==> src/rtl/uart_rx.sv <==
`timescale 1ns/1ps
`default_nettype none
// ============================================================================
// Module   : uart_rx
// Purpose  : 8N1 serial receiver with a 2-flop synchroniser, glitch rejection,
//            framing/overrun detection and a show-ahead receive FIFO.
// Revision : 1.0 - initial release
// ============================================================================
module uart_rx #(
    parameter int CLKS_PER_BIT = 104,
    parameter int FIFO_DEPTH   = 4
) (
    input  logic       clk,
    input  logic       reset,
    input  logic       rx,
    output logic [7:0] data_out,
    output logic       data_valid,
    input  logic       data_ready,
    output logic       busy,
    output logic       frame_err,
    output logic       overrun,
    input  logic       err_clear
);

    localparam int c_CNT_W = $clog2(CLKS_PER_BIT);
    localparam int c_AW    = $clog2(FIFO_DEPTH);
    localparam int c_PW    = c_AW + 1;
    localparam logic [c_CNT_W-1:0] c_HALF = c_CNT_W'(CLKS_PER_BIT / 2 - 1);
    localparam logic [c_CNT_W-1:0] c_FULL = c_CNT_W'(CLKS_PER_BIT - 1);

    typedef enum logic [2:0] {
        S_WAIT_IDLE = 3'd0,
        S_IDLE      = 3'd1,
        S_START     = 3'd2,
        S_DATA      = 3'd3,
        S_STOP      = 3'd4
    } state_t;

    logic               r_sync1;
    logic               r_sync2;
    logic [1:0]         r_prime;
    state_t             r_state;
    logic [c_CNT_W-1:0] r_cnt;
    logic [2:0]         r_bit_idx;
    logic [7:0]         r_shreg;
    logic               r_busy;
    logic               r_frame_err;
    logic               r_push_req;
    logic [7:0]         r_push_data;

    logic [7:0]         r_mem [FIFO_DEPTH];
    logic [c_PW-1:0]    r_wr_ptr;
    logic [c_PW-1:0]    r_rd_ptr;
    logic               r_overrun;

    logic               w_rx_s;
    logic               w_empty;
    logic               w_full;
    logic               w_pop;
    logic               w_push_ok;

    assign w_rx_s = r_sync2;

    // The sync flops reset to 1, which is not a real line sample; r_prime
    // marks when both flops hold genuine rx values.
    always_ff @(posedge clk) begin
        if (reset) begin
            r_sync1 <= 1'b1;
            r_sync2 <= 1'b1;
            r_prime <= 2'b00;
        end else begin
            r_sync1 <= rx;
            r_sync2 <= r_sync1;
            r_prime <= {r_prime[0], 1'b1};
        end
    end

    always_ff @(posedge clk) begin
        if (reset) begin
            r_state     <= S_WAIT_IDLE;
            r_cnt       <= '0;
            r_bit_idx   <= 3'd0;
            r_shreg     <= 8'h00;
            r_busy      <= 1'b0;
            r_frame_err <= 1'b0;
            r_push_req  <= 1'b0;
            r_push_data <= 8'h00;
        end else begin
            r_push_req <= 1'b0;
            if (err_clear) begin
                r_frame_err <= 1'b0;
            end
            case (r_state)
                S_WAIT_IDLE: begin
                    if (r_prime[1] && w_rx_s) begin
                        r_state <= S_IDLE;
                    end
                end
                S_IDLE: begin
                    if (!w_rx_s) begin
                        r_cnt   <= '0;
                        r_state <= S_START;
                        r_busy  <= 1'b1;
                    end
                end
                S_START: begin
                    if (r_cnt == c_HALF) begin
                        if (!w_rx_s) begin
                            r_cnt     <= '0;
                            r_bit_idx <= 3'd0;
                            r_state   <= S_DATA;
                        end else begin
                            r_state <= S_IDLE;
                            r_busy  <= 1'b0;
                        end
                    end else begin
                        r_cnt <= r_cnt + c_CNT_W'(1);
                    end
                end
                S_DATA: begin
                    if (r_cnt == c_FULL) begin
                        r_shreg <= {w_rx_s, r_shreg[7:1]};
                        r_cnt   <= '0;
                        if (r_bit_idx == 3'd7) begin
                            r_state <= S_STOP;
                        end else begin
                            r_bit_idx <= r_bit_idx + 3'd1;
                        end
                    end else begin
                        r_cnt <= r_cnt + c_CNT_W'(1);
                    end
                end
                S_STOP: begin
                    if (r_cnt == c_FULL) begin
                        r_busy <= 1'b0;
                        if (w_rx_s) begin
                            r_push_req  <= 1'b1;
                            r_push_data <= r_shreg;
                            r_state     <= S_IDLE;
                        end else begin
                            // A low stop bit may be a break; wait for idle line.
                            r_frame_err <= 1'b1;
                            r_state     <= S_WAIT_IDLE;
                        end
                    end else begin
                        r_cnt <= r_cnt + c_CNT_W'(1);
                    end
                end
                default: begin
                    r_state <= S_WAIT_IDLE;
                    r_busy  <= 1'b0;
                end
            endcase
        end
    end

    assign w_empty   = (r_wr_ptr == r_rd_ptr);
    assign w_full    = (r_wr_ptr[c_AW-1:0] == r_rd_ptr[c_AW-1:0]) &&
                       (r_wr_ptr[c_AW] != r_rd_ptr[c_AW]);
    assign w_pop     = !w_empty && data_ready;
    assign w_push_ok = r_push_req && (!w_full || w_pop);

    always_ff @(posedge clk) begin
        if (reset) begin
            r_wr_ptr  <= '0;
            r_rd_ptr  <= '0;
            r_overrun <= 1'b0;
            for (int i = 0; i < FIFO_DEPTH; i++) begin
                r_mem[i] <= 8'h00;
            end
        end else begin
            if (err_clear) begin
                r_overrun <= 1'b0;
            end
            if (r_push_req && w_full && !w_pop) begin
                r_overrun <= 1'b1;
            end
            if (w_push_ok) begin
                r_mem[r_wr_ptr[c_AW-1:0]] <= r_push_data;
                r_wr_ptr <= r_wr_ptr + c_PW'(1);
            end
            if (w_pop) begin
                r_rd_ptr <= r_rd_ptr + c_PW'(1);
            end
        end
    end

    assign data_out   = r_mem[r_rd_ptr[c_AW-1:0]];
    assign data_valid = !w_empty;
    assign busy       = r_busy;
    assign frame_err  = r_frame_err;
    assign overrun    = r_overrun;

endmodule
`default_nettype wire
==> config.mk <==
export PLATFORM = ihp-sg13g2
export DESIGN_NAME = uart_rx
export DESIGN_NICKNAME = d
export VERILOG_FILES = /design/src/rtl/uart_rx.sv
export SDC_FILE = /design/constraint.sdc
export NUM_CORES = 1
export LEC_CHECK = 0
export ABC_AREA = 1
export BUFFER_PORTS_ARGS = -buffer_cell sg13g2_buf_2
export CAP_MARGIN = 20
export CORE_UTILIZATION = 60
export CTS_CLUSTER_DIAMETER = 100
export DETAILED_ROUTE_END_ITERATION = 10
export HOLD_SLACK_MARGIN = 0.1
export PLACE_DENSITY_LB_ADDON = 0.12
export RECOVER_POWER = 100
export SLEW_MARGIN = 20
export SYNTH_ARGS = -nofsm -noshare
export SYNTH_HDL_FRONTEND = slang
export SYNTH_SLANG_ARGS = --single-unit
==> constraint.sdc <==
create_clock -name clk -period 2.2 [get_ports clk]
set_input_delay 0.33 -clock clk [delete_from_list [all_inputs] [get_ports clk]]
set_output_delay 0.33 -clock clk [all_outputs]
set_load 0.02 [all_outputs]
==> results of run 1 <==
synth_stat cells (8+ instances only):
library cell  instances
nand2_1             140
dfrbpq_1             77
a21oi_1              48
inv_1                43
nand3_1              41
nor2_1               31
o21ai_1              20
nor2b_1              12
a22oi_1              10
buf_1                10
nor3_1               10
nand2_2               8
flip-flops by register name, summed over array words and instances (netlist names), named ones only:
register	cells
r_push_req	1
busy	1
r_bit_idx	3
r_sync2	1
r_sync1	1
r_state	3
r_mem	32
r_shreg	8
r_push_data	8
r_cnt	7
overrun	1
frame_err	1
r_wr_ptr	3
r_prime	2
r_rd_ptr	3
per-stage QoR:
stage	utilization	setup slack, ns
detailed placement	0.6806	0.8235
floorplan	-	1.090
finish	0.7117	0.6060
global route	0.7117	0.4915
CTS	0.7165	0.6264
global placement	0.6806	0.8629
power groups by stage:
stage	Sequential (mW)	Clock [mW]	Combinational [mW]
after floorplan	1.99	0	0.250
after global placement	1.99	0	0.307
after detailed placement	1.99	0	0.314
after CTS	1.97	0.924	0.316
after global routing	1.97	0.981	0.363
final	1.97	0.906	0.316
kinds of logic after synthesis:
logic type      Yosys count
compound gates           79
xor+xnor                  8
flops                    77
simple gates            251
other cells               1
buf+inv                  56
routing by layer:
layer / global-route usage / vias to the layer above
Metal4: 0 / 0
Metal1: - / 1760
Metal3: 0.1185 / 89
Metal5: 0 / -
Metal2: 0.2189 / 1417
cell type report:
type                       count  area [um2]  share of cell area
clock inverter                 3       16.33            0.002016
tie                           77       558.8             0.06900
inverter                      44       244.9             0.03024
clock buffer                  17       391.9             0.04839
sequential                    77        3772              0.4657
timing repair buffer          40       295.7             0.03651
multi-input combinational    338        2820              0.3481
critical path: cells and delay by family, from the launching register on:
kind | cells | cell delay [ns]
and+or+nand+nor | 4 | 0.70
DFF | 1 | 0.22
buffers and inverters | 2 | 0.37
AOI/OAI and AO/OA | 2 | 0.17
worst max path at each step:
| stage | start | endpoint | slack [ns] | cells past startpoint |
|---|---|---|---|---|
| 3_5_place_dp | reset | r_shreg[4]$_SDFFE_PP0P_ | 0.82 | 7 |
| 2_1_floorplan | flop | data_out[5] | 1.09 | 5 |
| 6_report | r_cnt[0]$_SDFFE_PP0P_ | r_shreg[4]$_SDFFE_PP0P_ | 0.61 | 8 |
| 5_1_grt | r_cnt[0]$_SDFFE_PP0P_ | r_shreg[4]$_SDFFE_PP0P_ | 0.49 | 8 |
| 3_3_place_gp | reset | r_shreg[1]$_SDFFE_PP0P_ | 0.86 | 7 |
| 4_1_cts | flop | data_out[4] | 0.63 | 5 |
==> out/metrics.cfg, run 1 <==
[drt]
via_per_inst=5.480
wl_metal3_mm=4.632
avgRoutedWirePerCell_um=18.77
drt_iter0_drc=212
detail_route.wirelength_mm=11.19
metal4_length_um=625
wl_metal2_mm=5.932
top_layer_used=Metal4
ant_nets=0
drc_errors=0
num_vias=3266
dr.pass1.iters=4

[logic_synthesis]
synth_area_per_cell_um2=14.77
synth_area_leaders=dfrbpq_1 (54%), nand2_1 (15%), a21oi_1 (6.2%)
seq_area_frac_synth=0.5412
syn_inst=472
synth-seq-cells=77
muxShareOfSynthArea=0
synth_top_area_share=0.5412
synth_comb_area_leader=simple AND/OR/NAND/NOR gates
synthesis.area_um2=6971
synth_ff_type=dfrbpq_1
yosys.area_share.xor_xnor=0.01666
yosys_warnings=1
synth_compound_area_frac=0.1061
netlist-cell-type-count=22
yosys.area_share.simple=0.2861
yosysTopAreaCell=dfrbpq_1

[cells_and_area]
n_antenna_cell=0
final_area_um2=8099
nets=600
num-fill-cells=606
drive_gt1_frac=0.04195
final_cells=596
area_delta_synth_final_pct=16.19
final_common_cell=nand2_1
layout_common_cells=nand2_1 (145), dfrbpq_1 (77), tiehi (77)

[sta]
grt_setup_unrepaired=false
skew_ns=0.004255
report.final.slew_viol_count=0
slew_headroom=0.8621
setup_tns_ns=0
finalHoldViolCount=0
holdWs_ns=0.1660
finalCriticalPeriod_ns=1.594
max_freq_mhz=627.4
period_share=0.7245
tightest_slew_ns=0.3458
drv_fanout=1
finalSetupViolCount=0

[run_status]
status=finished, violations left
violations=max-fanout violations

[setup_path]
path_cells=nand2_1 > nor2_1 > nand2_1 > nor2_1 > buf_1 > buf_1 > o21ai_1 > a21oi_1
max_stage_delay_ns=0.22
cp_max_fo=8
endpoint_kind=flop
cp_slowest_cell=dfrbpq_1
rrSetupSlack_ns=0.61
crit_arrival_ns=1.79
crit_path_start_kind=flop
required_ns=2.40
path_class=reg2reg
reg2regPathDepth=8
r2r-end=r_shreg[4]$_SDFFE_PP0P_
timing.rr.start=r_cnt[0]$_SDFFE_PP0P_

[cts]
cts_buffers=17
ctsResizeCount=0
cts_max_path_buffers=2
postCtsHoldBufs=0
postCtsSetupRepairBufs=0
cts_sinks=77
clk_latency_ns=0.33
clk_pin_slew_worst_paths_ns=0.03
tritoncts=done
htreeDepth=4
clockRootBuffer=buf_4

[global_routing]
grt_start_max_net_pins=17
grt_overflow_total=0
grt_pass1_vias=3198
grt_util_all_layers=0.08147
grt_pass1_wl_mm=18.84
grt_antenna_before_repair=0

[floorplan]
die_h_um=142.8
coreArea_um2=11380
dieArea_um2=20390
die_w_um=142.8
n_tap_cell=0
ios=17
num_rows=28
floorplan.initialDensity=0.6126

[min_path]
holdPathStages=2
hold_path.class=in2reg
min-delay-start=rx
min_to=r_sync1$_SDFF_PP1_

[placed_design]
place.gp.congestion=0.4497
hpwlAfterDp_mm=8.635
dp_cells=576
dpl-instance-area_um2=7746
port_buffers=16

[power]
powerDensity_nw_per_um2=394.0
vdd_drop_max_mv=6.600
power_frac_seq=0.617
p_sw_mw=0.5754
power.total_mw=3.191
power.leakage_nw=226.9
intPower_mw=2.616
pwr-share-comb=0.099
pwr-share-clk=0.284
swShare=0.1803

[job]
cap_violations=0

(Power assumes the default switching activity.)
==> run 2: changes to the inputs <==
==> constraint.sdc (replaced) <==
create_clock -name clk -period 1.61 [get_ports clk]
set_input_delay 0.2415 -clock clk [delete_from_list [all_inputs] [get_ports clk]]
set_output_delay 0.2415 -clock clk [all_outputs]
set_load 0.02 [all_outputs]
==> run 2 against run 1 <==
The flow still finishes with violations (max-fanout violations). Clock power grew 38%. Global-route usage increased by 0.25 points. Count of clock-buffer cells in the layout unchanged. Sequential cell count unchanged.
==> out/metrics.cfg, run 2 (synthesis gave the netlist of run 1 again) <==
[setup_path]
required_ns=1.82
path_class=reg2reg
cp_max_fo=6
endpoint_kind=flop
crit_path_start_kind=flop
crit_arrival_ns=1.64

[sta]
report.final.slew_viol_count=0
skew_ns=0.003815
max_freq_mhz=697.8
setup_tns_ns=0
grt_setup_unrepaired=false
finalSetupViolCount=0
tightest_slew_ns=0.3341
drv_fanout=1
finalHoldViolCount=0
finalCriticalPeriod_ns=1.433
period_share=0.8901
slew_headroom=0.8668

[power]
power.leakage_nw=232.5
power_frac_seq=0.617
pwr-share-comb=0.098
swShare=0.1816
p_sw_mw=0.7928
intPower_mw=3.574
pwr-share-clk=0.285
vdd_drop_max_mv=6.469
powerDensity_nw_per_um2=537.7

[drt]
drc_errors=0
via_per_inst=5.467
ant_nets=0
drt_iter0_drc=326
avgRoutedWirePerCell_um=19.47
detail_route.wirelength_mm=11.65
num_vias=3269
dr.pass1.iters=4

[min_path]
hold_path.class=in2reg

[cells_and_area]
top_register=r_mem
final_common_cell=nand2_1
area_delta_synth_final_pct=16.50
largest_reg_flops=32
n_antenna_cell=0
largest_registers=r_mem x32, r_push_data x8, r_shreg x8
num-fill-cells=569
nets=602
layout_common_cells=nand2_1 (145), dfrbpq_1 (77), tiehi (77)
drive_gt1_frac=0.04181
final_area_um2=8121

[run_status]
status=finished, violations left
violations=max-fanout violations

[cts]
clk_pin_slew_worst_paths_ns=0.03
clk_latency_ns=0.33
cts_buffers=17
tritoncts=done
cts_sinks=77
htreeDepth=4
postCtsHoldBufs=1
ctsResizeCount=0
cts_max_path_buffers=2
postCtsSetupRepairBufs=0
clockRootBuffer=buf_4

[global_routing]
grt_start_max_net_pins=17
grt_util_all_layers=0.08397
grt_pass1_wl_mm=19.44
grt_antenna_before_repair=0
grt_overflow_total=0
grt_pass1_vias=3321

[floorplan]
dieArea_um2=20390
coreArea_um2=11380
floorplan.initialDensity=0.6126
die_w_um=142.8
n_tap_cell=0
ios=17
num_rows=28
die_h_um=142.8

[placed_design]
hpwlAfterDp_mm=8.997
place.gp.congestion=0.4510
dpl-instance-area_um2=7753
port_buffers=16

[job]
cap_violations=0

==> run 2: power groups by stage <==
| stage | clock, mW | sequential [mW] | combinational, mW |
|---|---|---|---|
| 2_1_floorplan | 0 | 2.72 | 0.342 |
| 3_3_place_gp | 0 | 2.72 | 0.417 |
| 3_5_place_dp | 0 | 2.72 | 0.426 |
| 4_1_cts | 1.27 | 2.69 | 0.430 |
| 5_1_grt | 1.34 | 2.70 | 0.484 |
| 6_report | 1.25 | 2.69 | 0.428 |
==> run 2: area by class of cell <==
cell class / instances / area [um2] / area share
inverter: 44 / 239.5 / 0.02949
clock inverter: 3 / 16.33 / 0.002011
clock buffer: 17 / 391.9 / 0.04826
tie: 77 / 558.8 / 0.06881
timing repair buffer: 42 / 319.3 / 0.03932
multi-input combinational: 338 / 2823 / 0.3476
sequential: 77 / 3772 / 0.4645
==> run 2: final timing paths <==
path / start / endpoint / slack [ns] / depth (start not counted)
hold / removal: err_clear / overrun$_SDFFE_PP0P_ / 0.14 / 4
hold reg to reg: r_prime[0]$_DFF_P_ / r_prime[1]$_SDFF_PP0_ / 0.27 / 1
setup reg to reg: r_wr_ptr[1]$_SDFFE_PP0P_ / r_mem[1][7]$_SDFFCE_PN0P_ / 0.18 / 8
setup / recovery: r_wr_ptr[1]$_SDFFE_PP0P_ / r_mem[1][7]$_SDFFCE_PN0P_ / 0.18 / 8
==> run 2: through the flow <==
stage | worst slack, ns | hold WS (ns) | cells | power (mW) | util
global route | 0.06155 | 0.1241 | 598 | 4.521 | 0.7136
floorplan | 0.5770 | 0.2464 | 548 | 3.059 | -
global placement | 0.3895 | 0.2565 | 577 | 3.135 | 0.6813
detailed placement | 0.3273 | 0.2660 | 577 | 3.147 | 0.6813
finish | 0.1769 | 0.1357 | 598 | 4.367 | 0.7136
CTS | 0.2403 | 0.1240 | 598 | 4.394 | 0.7186
==> run 2: layer usage <==
metal	wire length [um]	track usage	part of all wire	vias up
Metal4	244	0	0.021	4
Metal1	-	-	-	1764
Metal2	6601	0.2246	0.57	1443
Metal5	25	0	0.0021	-
Metal3	4774	0.1229	0.41	58
==> run 2: worst max-delay path, stage by stage, from the launching register on <==
cell,delay [ns]
dfrbpq_1,0.23
xor2_1,0.12
nor2_1,0.07
a21oi_1,0.18
nand2_1,0.25
buf_1,0.15
inv_1,0.12
nand3_1,0.15
nand2_1,0.06
==> run 3: changes to the inputs <==
--- a/config.mk
+++ b/config.mk
@@ -6,8 +6,9 @@
 export NUM_CORES = 1
 export LEC_CHECK = 0
 export ABC_AREA = 1
-export BUFFER_PORTS_ARGS = -buffer_cell sg13g2_buf_2
+export BUFFER_PORTS_ARGS = -buffer_cell sg13g2_buf_4
 export CAP_MARGIN = 20
+export CORE_MARGIN = 24
 export CORE_UTILIZATION = 60
 export CTS_CLUSTER_DIAMETER = 100
 export DETAILED_ROUTE_END_ITERATION = 10
==> run 3 against run 2 <==
The flow still finishes with violations (max-fanout violations). Final cell count up 0.17%. Via count up 1.5%. Clock skew up 0.00070 ns. Design area up 0.51%. Sequential share of layout area down 0.24 points.
==> out/metrics.cfg, run 3 (synthesis gave the netlist of run 1 again) <==
[placed_design]
hpwlAfterDp_mm=8.942
port_buffers=16
dp_cells=577
place.gp.congestion=0.4808

[drt]
metal4_length_um=355
dr.pass1.iters=4
ant_nets=0
via_per_inst=5.539
wl_metal2_mm=6.383
detail_route.wirelength_mm=12.10
drc_errors=0
wl_metal3_mm=5.332
num_vias=3318
drt_iter0_drc=206
avgRoutedWirePerCell_um=20.21

[global_routing]
grt_overflow_total=0
grt_pass1_wl_mm=20.07
grt_antenna_before_repair=0
grt_pass1_vias=3303
grtUsagemetal3=0.1135
grt_start_max_net_pins=17
grt-busiest-layer=Metal2
grt_util_all_layers=0.07247
grt_util_metal4=0.0009438
use_metal2=0.1833

[cts]
htreeDepth=4
clockRootBuffer=buf_4
clk_latency_ns=0.34
tritoncts=done
clk_pin_slew_worst_paths_ns=0.03
ctsResizeCount=0
postCtsSetupRepairBufs=0
cts_max_path_buffers=2
cts_sinks=77
cts_buffers=17

[setup_path]
path_class=reg2out
timing.rr.start=r_state[2]$_SDFFE_PP0P_
crit_arrival_ns=1.19
endpoint=data_out[5]
crit_path_start_kind=flop
required_ns=1.37
reg2regPathDepth=8
cp_max_fo=8
r2r-end=r_push_data[5]$_SDFFE_PP0P_
endpoint_kind=output pin
rrSetupSlack_ns=0.22

[run_status]
status=finished, violations left
violations=max-fanout violations

[power]
pwr-share-clk=0.283
power.leakage_nw=211.4
pwr-share-comb=0.102
power.total_mw=4.375
intPower_mw=3.578
swShare=0.1822
p_sw_mw=0.7974
power_frac_seq=0.615
powerDensity_nw_per_um2=536.0
vdd_drop_max_mv=23.93

[floorplan]
die_w_um=155.8
die_h_um=155.8
n_tap_cell=0
coreArea_um2=10970
num_rows=27
floorplan.initialDensity=0.6353
ios=17
dieArea_um2=24270

[cells_and_area]
nets=603
largest_reg_flops=32
drive_gt1_frac=0.04508
n_antenna_cell=0
final_util=0.7439
final_common_cell=nand2_1
layout_common_cells=nand2_1 (145), dfrbpq_1 (77), tiehi (77)
largest_registers=r_mem x32, r_push_data x8, r_shreg x8
area_delta_synth_final_pct=17.10
top_register=r_mem
final_cells=599

[sta]
holdWs_ns=0.1421
report.final.slew_viol_count=0
drv_fanout=1
finalHoldViolCount=0
tightest_slew_ns=0.3904
period_share=0.8892
finalCriticalPeriod_ns=1.432
finalSetupViolCount=0
skew_ns=0.004515
setup_tns_ns=0
max_freq_mhz=698.5
slew_headroom=0.8443
grt_setup_unrepaired=false

[job]
cap_violations=0

[min_path]
hold_path.class=in2reg

run 3: cell count changes in the layout (fill, tap and decap cells not counted), sizes merged:
cell / previous run / this run
dlygate4sd3: 1 / 2
run 3: per-layer routing:
layer / part of all wire / up-vias
Metal5: 0.0027 / -
Metal4: 0.029 / 2
Metal3: 0.44 / 67
Metal2: 0.53 / 1478
Metal1: - / 1771
run 3: power by group through the flow:
| stage | registers [mW] | clock network, mW | logic, mW |
|---|---|---|---|
| 3_3_place_gp | 2.72 | 0 | 0.424 |
| 3_5_place_dp | 2.72 | 0 | 0.436 |
| 2_1_floorplan | 2.72 | 0 | 0.342 |
| 6_report | 2.69 | 1.24 | 0.445 |
| 5_1_grt | 2.69 | 1.34 | 0.498 |
| 4_1_cts | 2.69 | 1.26 | 0.442 |
run 3: how the worst min path moves through the flow:
stage | from | endpoint | cells after the start
floorplan | r_prime[0]$_DFF_P_ | r_prime[1]$_SDFF_PP0_ | 1
global placement | r_prime[0]$_DFF_P_ | r_prime[1]$_SDFF_PP0_ | 1
detailed placement | r_prime[0]$_DFF_P_ | r_prime[1]$_SDFF_PP0_ | 1
CTS | err_clear | overrun$_SDFFE_PP0P_ | 4
global route | err_clear | overrun$_SDFFE_PP0P_ | 4
finish | err_clear | overrun$_SDFFE_PP0P_ | 4
run 3: final cells by class:
type / count / area (um2)
Clock buffer: 17 / 391.9
Clock inverter: 3 / 16.33
Fill cell: 505 / 2811
Inverter: 44 / 239.5
Multi-Input combinational cell: 338 / 2832
Sequential cell: 77 / 3772
Tie cell: 77 / 558.8
Timing Repair Buffer: 43 / 352.0
run 3: worst max-delay path: stages, from the launching register on:
cell,delay [ns]
dfrbpq_1,0.24
inv_1,0.07
buf_1,0.17
nand2_1,0.09
a22oi_1,0.11
buf_1,0.16
run 3: timing repair:
action | in CTS | in global routing
hold buffers | 2 | 0
endpoints found under the hold margin | 3 | 0
endpoints found under the setup margin | 0 | 0
run 3: metrics by stage:
stage,cell area (um2),setup WS (ns)
floorplan,7523,0.5770
global placement,7842,0.3418
detailed placement,7842,0.2909
CTS,8283,0.1701
global route,8163,0.04785
finish,8163,0.1784
